File: src/rtl/tmr_binary_counter.sv
// Free-running binary up-counter with enable and clears.
// Optional triple-redundant state, scrubbed through the voted value.
module tmr_binary_counter #(
  parameter int Width = 4,
  parameter bit TMR   = 1'b0
) (
  input  logic             CLK,
  input  logic             RST,
  input  logic             SRST,
  input  logic             CE,
  output logic [Width-1:0] Q,
  output logic             TC,
  output logic             CEO
);

  logic [Width-1:0] v;
  logic [Width-1:0] cnt_d;

  // Next value always comes from the voted count, never a single copy.
  always_comb begin
    cnt_d = v;
    if (SRST)
      cnt_d = '0;
    else if (CE)
      cnt_d = v + Width'(1);
  end

  generate
    if (TMR) begin : g_tmr
      (* keep = "true", preserve = "true", dont_touch = "true" *)
      logic [Width-1:0] a_q = '0;
      (* keep = "true", preserve = "true", dont_touch = "true" *)
      logic [Width-1:0] b_q = '0;
      (* keep = "true", preserve = "true", dont_touch = "true" *)
      logic [Width-1:0] c_q = '0;

      always_ff @(posedge CLK) begin
        if (RST) begin
          a_q <= '0;
          b_q <= '0;
          c_q <= '0;
        end else begin
          a_q <= cnt_d;
          b_q <= cnt_d;
          c_q <= cnt_d;
        end
      end

      assign v = (a_q & b_q) | (b_q & c_q) | (a_q & c_q);
    end else begin : g_single
      logic [Width-1:0] q_q = '0;

      always_ff @(posedge CLK) begin
        if (RST)
          q_q <= '0;
        else
          q_q <= cnt_d;
      end

      assign v = q_q;
    end
  endgenerate

  assign Q   = v;
  assign TC  = &v;
  assign CEO = TC & CE;

endmodule

File: config.mk
export PLATFORM = asap7
export DESIGN_NAME = tmr_binary_counter
export DESIGN_NICKNAME = d
export VERILOG_FILES = /design/src/rtl/tmr_binary_counter.sv
export SDC_FILE = /design/constraint.sdc
export NUM_CORES = 1
export LEC_CHECK = 0
export ABC_AREA = 1
export BUFFER_PORTS_ARGS = -buffer_cell BUFx2_ASAP7_75t_R
export CAP_MARGIN = 25
export CORE_AREA = 1.2 1.2 5.3 5.5
export CORNER = TC
export CTS_BUF_LIST = BUFx2_ASAP7_75t_R
export DETAILED_ROUTE_END_ITERATION = 8
export DIE_AREA = 0 0 6.5 6.7
export SLEW_MARGIN = 20
export SYNTH_ARGS = -nofsm -noshare
export SYNTH_HDL_FRONTEND = slang
export SYNTH_SLANG_ARGS = --single-unit
File: constraint.sdc
# times in ps, capacitances in fF
create_clock -name CLK -period 330 [get_ports CLK]
set_input_delay 49.5 -clock CLK [delete_from_list [all_inputs] [get_ports CLK]]
set_output_delay 49.5 -clock CLK [all_outputs]
set_load 3 [all_outputs]
==> out/metrics.yaml, run 1 <==
synthesis:
  syn_nets: 34
  syn_area_um2: 3.63
  yosysSeqAreaShare_pct: 32.1
  synth_top_area_cell: "DFFHQNx1"
  synthDistinctLibCells: 12
  synth_top_area_share_pct: 32.1
  synth_area_leaders: "DFFHQNx1 32%, NOR2x1 17%, NOR2x2 16%, NAND2x2 8.0%, AO21x1 4.8%"
  synthesis.instances: 30
  ys_warn_count: 1
  synth_area_per_cell_um2: 0.121
  synth-seq-cells: 4
placed_design:
  dp_hpwl_um: 51.3
  place_congestion: 0.446
  place_area_um2: 5.16
  dpl.cell_count: 69
  io_buffer_count: 9
global_route:
  track_usage_pct: 2.10
  grt_pass1_vias: 265
  grtUsagem4_pct: 1.94
  grt_max_degree: 6
  grt_use_m2_pct: 4.02
  m3_usage_pct: 2.67
  grt_pass1_wl_um: 103
  busiest_layer: "M2"
  grt_overflow_total: 0
route:
  drt_first_pass_iters: 3
  drcViolationCount: 0
  vias_per_cell: 3.44
  postRouteWirelength_um: 57
  wl_per_cell_um: 0.792
  drtAntennaViolNets: 0
  vias: 248
  drtIter0Drc: 6
power_and_ir_drop:
  cellLeakagePower_nw: 4.14
  p_per_area_nw_per_um2: 6360
  ir_worst_vdd_mv: 1.21
  power_mw: 0.0342
timing:
  rsz0062_at_grt: "no"
  hold_viol: 0
  tightest_slew_ps: 65.3
  setup-violations-final: 0
  min_period_ps: 249
  drv_slew: 0
  slew_headroom_pct: 79.6
  timing.fmax_mhz: 4020
  skew_ps: 1.56
  whs_ps: 46.1
  tns_ps: 0
  final.period_utilization_pct: 75.3
critical_path:
  cp_num_buf_inv: 1
  cp.arrival_ps: 199
  path_cells: "NOR2x1, NAND2x2, NOR2x1, BUFx2"
  crit_family: "flip-flops"
  worstSetupPathType: "flip-flop to output port"
  r2r_slack_ps: 164
  worstPathRequired_ps: 281
  cp_common_cell: "NOR2x1"
  crit_fanout: 4
  slowest_stage: "DFFHQNx1"
  endpoint_kind: "output port"
  cp-start-kind: "flip-flop"
  worst_path_largest_cell_delay_ps: 76
cts:
  cts_buffer_depth: 2
  clock-sinks: 4
  cts-htree-levels: 1
  cts-root-buf: "BUFx2"
  postCtsSetupBuffers: 0
  cts_tree: "done"
  cts.repair.resized: 0
  clock_latency_ps: 35
  cts_made_buffers: 3
  ctsHoldBuffers: 0
  clk_pin_slew_ps: 10
floorplanning:
  core_area_um2: 16.4
  die-area_um2: 43.6
  die_h_um: 6.70
  ios: 10
  fp.dieW_um: 6.50
  start_util_pct: 22.1
  num_rows: 15
final_layout:
  layout_commonest_cell: "BUFx2"
  layout_common_cells: "12 x BUFx2, 7 x NOR2x1, 4 x DFFHQNx1, 4 x INVx1, 4 x NOR2x2"
  layout.nets: 48
  design_area_um2: 5.38
  drive_above_1_share_pct: 50.0
  largest_reg_flops: 4
  instances_no_fill: 72
  syn_to_final_growth_pct: 48.2
  diodes: 0
hold_path:
  hold_path.class: "input port to flip-flop"
run_status:
  status: "finished clean"
run:
  drv_cap: 0
power breakdown:
| part | internal, mW | leakage, nW | switching, mW |
|---|---|---|---|
| Clock | 0.00914 | 0.205 | 0.00598 |
| Combinational | 0.00148 | 3.06 | 0.00224 |
| Sequential | 0.0148 | 0.881 | 0.000553 |
| Total | 0.0255 | 4.14 | 0.00877 |
metal layers:
layer	vias to the layer above	wire length [um]
M7	-	0
M6	0	0
M5	0	7
M4	9	6
M3	13	20
M2	114	22
M1	112	-
path summary, 6_finish.rpt:
kind | to | start | cells after the start
setup / recovery | CEO | Q[0] | 4
hold / removal | Q[0] | CE | 3
setup reg to reg | Q[3] | Q[0] | 4
hold reg to reg | Q[3] | Q[3] | 3
synth_stat cells:
master	count
AND3x1	1
AO21x1	2
AOI21x1	1
DFFHQNx1	4
INVx1	4
INVx2	2
INVx5	1
NAND2x1	1
NAND2x2	2
NOR2x1	7
NOR2x2	4
OAI21x1	1
cell type report:
cell class | count | area, um2
Timing Repair Buffer | 9 | 0.656
Inverter | 7 | 0.394
Tap cell | 30 | 0.875
Fill cell | 92 | 11.0
Multi-Input combinational cell | 19 | 2.07
Clock buffer | 3 | 0.219
Sequential cell | 4 | 1.17
worst min-delay path: stages:
cell and delay [ps]:
BUFx2 18, NAND2x2 11, AND3x1 15
kinds of logic (layout without fill, tap and decap cells):
family	after synthesis	in the layout	synth area share, %
buf+inv	7	19	10.8
simple gates	15	15	45.8
compound gates	4	4	11.2
flops	4	4	32.1
stage by stage:
stage	utilization (%)	setup WS [ps]
floorplan	-	139
global placement	31.5	121
detailed placement	31.5	118
CTS	32.8	79.6
global route	32.8	73.1
finish	32.8	81.4
(Power assumes the default switching activity.)
==> run 2, diff against run 1 <==
Settings changed: ABC_AREA 1 to 0.
Clock period 330 ps to 210 ps, I/O delays scaled along.
==> run 2 against run 1 <==
Effect of this change:
- the flow now finishes with violations (negative setup slack)
- sequential cell count unchanged
- clock power up 53%
- final cell count down 2.8%
- count of clock-buffer cells in the layout unchanged
- register-to-register slack worse by 110 ps
- critical endpoint unchanged
- routed wire length down 1.8%
- global-route usage down 0.15 points
- die area unchanged
- core utilization down 2.9 points
- synthesized cell count down 20%
- non-clock buffer count up 4
- highest routed layer unchanged
==> out/metrics.yaml, run 2 <==
route:
  drcViolationCount: 0  # unchanged
  vias: 252  # +1.6%
  drtAntennaViolNets: 0  # unchanged
  postRouteWirelength_um: 56  # -1.8%
  route.m4.wl_um: 6  # unchanged
  wl_per_cell_um: 0.800  # +1.1%
  drtIter0Drc: 0  # -6
  vias_per_cell: 3.60  # +4.5%
  drt_first_pass_iters: 1  # -2
  wl_m3_um: 22  # +10%
  wl_m2_um: 23  # +4.5%
final_layout:
  drive_above_1_share_pct: 52.5  # +2.5 points
  fillers: 87  # -5.4%
  regArea_um2: 1.17  # unchanged
  layout_commonest_cell: "BUFx2"
  layout_common_cells: "10 x BUFx2, 6 x INVx1, 6 x BUFx3"
  diodes: 0  # unchanged
  largest_reg_flops: 4  # unchanged
  syn_to_final_growth_pct: 76.9
  multi_input_area_um2: 1.34  # -35%
  layout.nets: 46  # -4.2%
  fin_util_pct: 29.9  # -2.9 points
timing:
  rsz0062_at_grt: "yes"
  hold_viol: 0  # unchanged
  drv_slew: 0  # unchanged
  timing.fmax_mhz: 4690
  setup-violations-final: 2  # +2
  skew_ps: 0.422  # -1.13 ps
  final.period_utilization_pct: 102
  tns_ps: -4.27  # -4.27 ps
  min_period_ps: 213
  tightest_slew_ps: 38.6  # -26.7 ps
  setup_ws_ps: -3.17  # -84.6 ps
  slew_headroom_pct: 87.9  # +8.3 points
synthesis:
  yosysMostFrequentCell: "INVx1"
  synthDistinctLibCells: 11  # -1
  synth-seq-cells: 4  # unchanged
  synth_top_area_cell: "DFFHQNx1"
  syn_area_um2: 2.77  # -24%
  synthArstFlopShare_pct: 0  # unchanged
  synth_top_area_share_pct: 42.1  # +10 points
  syn_nets: 28  # -18%
  synth_ff_type: "DFFHQNx1"
  ys_warn_count: 1  # unchanged
  synthesis.instances: 24  # -20%
  synth_area_leaders: "DFFHQNx1 42%, INVx1 9.5%, NOR2x1 9.5%, OA211x2 8.4%, OA21x2 7.4%"
  synth_area_per_cell_um2: 0.115  # -4.6%
  yosysSeqAreaShare_pct: 42.1  # +10 points
  ys_top_cells_by_count: "6 x INVx1, 4 x DFFHQNx1, 3 x NOR2x1"
critical_path:
  regToRegEndpoint: "Q[3]"
  endpoint_kind: "output port"
  startpoint: "Q[2]"
  crit_fanout: 3  # -1
  worstPathRequired_ps: 179  # -102 ps
  reg2reg_depth: 4  # unchanged
  cp.arrival_ps: 182  # -17 ps
  worstSetupPathType: "flip-flop to output port"
  cp-start-kind: "flip-flop"
  r2r_slack_ps: 52  # -112 ps
  r2r_start: "Q[1]"
run:
  drv_cap: 0  # unchanged
global_route:
  grt_pass1_wl_um: 95  # -7.8%
  grt_pass1_vias: 251  # -5.3%
  grt_overflow_total: 0  # unchanged
  grt_max_degree: 6  # unchanged
  track_usage_pct: 1.95  # -0.15 points
cts:
  ctsHoldBuffers: 0  # unchanged
  cts-root-buf: "BUFx2"
  clock-sinks: 4  # unchanged
  clk_pin_slew_ps: 10  # about the same
  cts_buffer_depth: 2  # unchanged
  cts-htree-levels: 1  # unchanged
  clock_latency_ps: 34  # about the same
  cts_tree: "done"
  cts_made_buffers: 3  # unchanged
hold_path:
  worstHoldStart: "CE"
  hold_depth: 3  # unchanged
  holdPathEnd: "Q[1]"
  hold_path.class: "input port to flip-flop"
run_status:
  status: "complete, but fails checks"
  violations: "negative setup slack"
placed_design:
  post-place-ws_ps: 16.8  # -102 ps
  dp_hpwl_um: 49.3  # -3.9%
  io_buffer_count: 9  # unchanged
  place_congestion: 0.448  # +0.52%
power_and_ir_drop:
  ir_worst_vdd_mv: 1.84  # +51%
  cellLeakagePower_nw: 4.67  # +13%
  p_per_area_nw_per_um2: 10600  # +66%
floorplanning:
  die_h_um: 6.70  # unchanged
  fp.dieW_um: 6.50  # unchanged
  core_area_um2: 16.4  # unchanged
  start_util_pct: 16.9  # -5.2 points
  ios: 10  # unchanged
  die-area_um2: 43.6  # unchanged
  num_rows: 15  # unchanged
run 2: cell count changes after synthesis, sizes merged:
| cell | delta |
|---|---|
| NOR2 | -8 |
| NAND2 | -2 |
| OA21 | +2 |
| OA211 | +2 |
| AOI21 | -1 |
| INV | -1 |
| OR2 | +1 |
| OR3 | +1 |
run 2: layout make-up:
cell class	count	area share (%)
multi-input cells	14	27.4
flip-flops and latches	4	23.8
repair buffers	13	21.1
well taps	30	17.9
inverters	6	5.36
clock buffers	3	4.46
run 2: worst max path at each step:
stage	endpoint	slack [ps]	depth (start not counted)
2_1_floorplan	CEO	33	3
3_3_place_gp	CEO	18	4
3_5_place_dp	CEO	17	4
4_1_cts	CEO	-5	4
5_1_grt	CEO	-12	4
6_report	CEO	-3	4
run 2: what timing repair did:
| action | CTS | global route |
|---|---|---|
| pin swaps | 2 | 0 |
| endpoints found under the setup margin | 2 | 2 |
| gates resized for setup | 2 | 0 |
| setup buffers | 2 | 1 |
run 2: critical path, stage by stage (launching register included):
cell,delay [ps]
DFFHQNx1,51
OR3x1,35
OR2x2,29
NOR2x1,11
BUFx3,21
run 2: kinds of logic (layout without fill, tap and decap cells):
family,Yosys count,in the layout,share of synthesized area [%]
AO/OA/AOI/OAI,7,7,26.3
buffers and inverters,6,22,9.47
flip-flops,4,4,42.1
AND/OR/NAND/NOR,7,7,22.1
run 2: where the power goes:
part | internal [mW] | switching, mW | total [mW]
sequential | 0.0233 | 0.000206 | 0.0235
combinational | 0.00245 | 0.00271 | 0.00517
clock | 0.0143 | 0.00872 | 0.0231
total | 0.0401 | 0.0116 | 0.0518
run 2: stage by stage:
stage / instances / cell area (um2) / total power [mW] / hold slack [ps]
2_1_floorplan: 24 / 2.77 / 0.0266 / 40.3
3_3_place_gp: 64 / 4.39 / 0.0290 / 64.3
3_5_place_dp: 64 / 4.39 / 0.0291 / 64.5
4_1_cts: 69 / 4.81 / 0.0523 / 27.9
5_1_grt: 70 / 4.90 / 0.0540 / 29.4
6_report: 70 / 4.90 / 0.0518 / 28.2
run 2: metal layers:
layer / GRT usage (%) / vias to the layer above / share of wire [%]
M4: 2.04 / 8 / 11
M5: 1.34 / 0 / 5.4
M6: 0 / 0 / 0
M1: - / 109 / -
M2: 3.32 / 120 / 41
M3: 3.13 / 15 / 39
M7: 0 / - / 0
==> run 3, diff against run 2 <==
Settings changed: PLACE_DENSITY set to 0.5.
==> run 3 against run 2 <==
Effect of this change:
- the flow still finishes with violations (negative setup slack)
- power rose by 0.63%
- final cell count rose by 1.4%
- die area did not move
- setup slack got worse by 0.30 ps
- sequential cell count did not move
- global-route usage rose by 0.14 points
- fmax fell by 0.14%
- critical endpoint unchanged
==> out/metrics.yaml, run 3 (synthesis gave the netlist of run 2 again) <==
timing:
  hold_viol: 0  # unchanged
  min_period_ps: 213  # +0.299 ps
  setup_ws_ps: -3.47  # -0.299 ps
  tns_ps: -4.90  # -0.626 ps
  tightest_slew_ps: 40.5  # +1.93 ps
  setup-violations-final: 2  # unchanged
  drv_slew: 0  # unchanged
  final.period_utilization_pct: 102  # +0.14 points
  whs_ps: 27.9  # -0.337 ps
  rsz0062_at_grt: "yes"
  timing.fmax_mhz: 4680  # -0.14%
  skew_ps: 0.943  # +0.522 ps
  slew_headroom_pct: 87.3  # -0.60 points
power_and_ir_drop:
  ir_worst_vdd_mv: 2.34  # +27%
  cellLeakagePower_nw: 4.83  # +3.5%
  power_mw: 0.0521  # +0.63%
  p_per_area_nw_per_um2: 10400  # -1.1%
floorplanning:
  num_rows: 15  # unchanged
  die_h_um: 6.70  # unchanged
  fp.dieW_um: 6.50  # unchanged
  start_util_pct: 16.9  # unchanged
  die-area_um2: 43.6  # unchanged
  core_area_um2: 16.4  # unchanged
  ios: 10  # unchanged
route:
  vias_per_cell: 3.68  # +2.1%
  drcViolationCount: 0  # unchanged
  wl_per_cell_um: 0.817  # +2.1%
  postRouteWirelength_um: 58  # +3.6%
  drt_first_pass_iters: 2  # +1
  drtAntennaViolNets: 0  # unchanged
  vias: 261  # +3.6%
  drtIter0Drc: 15  # +15
final_layout:
  drive_above_1_share_pct: 53.7  # +1.2 points
  layout_commonest_cell: "BUFx2"
  syn_to_final_growth_pct: 80.0
  fin_util_pct: 30.4  # +0.53 points
  largest_reg_flops: 4  # unchanged
  diodes: 0  # unchanged
  layout_common_cells: "10 x BUFx2, 7 x BUFx3, 6 x INVx1"
  layout.nets: 47  # +2.2%
global_route:
  m3_usage_pct: 2.36  # -0.76 points
  grt_use_m2_pct: 4.34  # +1.0 points
  track_usage_pct: 2.08  # +0.14 points
  busiest_layer: "M2"
  grt_overflow_total: 0  # unchanged
  grtUsagem4_pct: 2.52  # +0.48 points
  grt_pass1_vias: 242  # -3.6%
  grt_max_degree: 6  # unchanged
  grt_pass1_wl_um: 100  # +5.3%
placed_design:
  dp_hpwl_um: 47.7  # -3.2%
  io_buffer_count: 9  # unchanged
  place_congestion: 0.451  # +0.63%
  post-place-ws_ps: 25.2  # +8.49 ps
critical_path:
  worstSetupPathType: "flip-flop to output port"
  cp.arrival_ps: 182  # about the same
  endpoint: "CEO"
  reg2reg_depth: 4  # unchanged
  endpoint_kind: "output port"
  cp-start-kind: "flip-flop"
  r2r_slack_ps: 40  # -12 ps
  worstPathRequired_ps: 179  # about the same
  startpoint: "Q[1]"
  r2r_start: "Q[1]"
  regToRegEndpoint: "Q[3]"
  crit_fanout: 3  # unchanged
run_status:
  status: "complete, but fails checks"
  violations: "negative setup slack"
cts:
  cts-root-buf: "BUFx2"
  cts-htree-levels: 1  # unchanged
  cts_buffer_depth: 2  # unchanged
  cts_tree: "done"
  clk_pin_slew_ps: 9  # about the same
  clock-sinks: 4  # unchanged
  clock_latency_ps: 34  # about the same
  cts_made_buffers: 3  # unchanged
run:
  drv_cap: 0  # unchanged
hold_path:
  hold_path.class: "input port to flip-flop"
==> run 3: cell count changes in the layout (fill, tap and decap cells not counted) <==
| cell | before | now |
|---|---|---|
| BUFx3 | 6 | 7 |
==> run 3: final cells by class <==
class	count	area (um2)
fill	93	11.4
multi-input combinational	14	1.34
sequential	4	1.17
timing repair buffer	14	1.12
tap	30	0.875
inverter	6	0.262
clock buffer	3	0.219
==> run 3: worst max-delay path, stage by stage (launching register included) <==
cell and delay [ps]:
DFFHQNx1 52, OR3x1 36, OR2x2 29, NOR2x1 11
BUFx3 21
==> run 3: worst min path at each step <==
stage                       to  cells after the start  slack, ps  start
after global routing      Q[1]                      3         28     CE
after CTS                 Q[1]                      3         28     CE
after detailed placement  Q[1]                      3         65     CE
after floorplan           Q[1]                      2         40     CE
after global placement    Q[1]                      3         65     CE
final                     Q[1]                      3         28     CE
==> run 3: per-layer routing <==
metal / wire length, um / up-vias / share of wire [%]
M5: 4 / 0 / 6.9
M1: - / 111 / -
M7: 0 / - / 0
M6: 0 / 0 / 0
M2: 26 / 126 / 45
M4: 9 / 6 / 16
M3: 18 / 18 / 31
==> run 3: power by group <==
group | leakage, nW | switching (mW) | internal, mW
clock network | 0.205 | 0.00862 | 0.0143
registers | 0.881 | 0.000185 | 0.0233
logic | 3.75 | 0.00284 | 0.00276
total | 4.83 | 0.0117 | 0.0404
==> run 3: through the flow <==
stage	cells	area [um2]
5_1_grt	71	4.99
3_5_place_dp	65	4.48
2_1_floorplan	24	2.77
6_report	71	4.99
4_1_cts	70	4.90
3_3_place_gp	65	4.48
==> run 3: timing repair <==
item | 4_1_cts | 5_1_grt
endpoints found under the setup margin | 2 | 2
gates cloned | 0 | 0
setup buffers | 2 | 1
hold buffers | 0 | 0
gates resized for setup | 2 | 0
pin swaps | 1 | 1
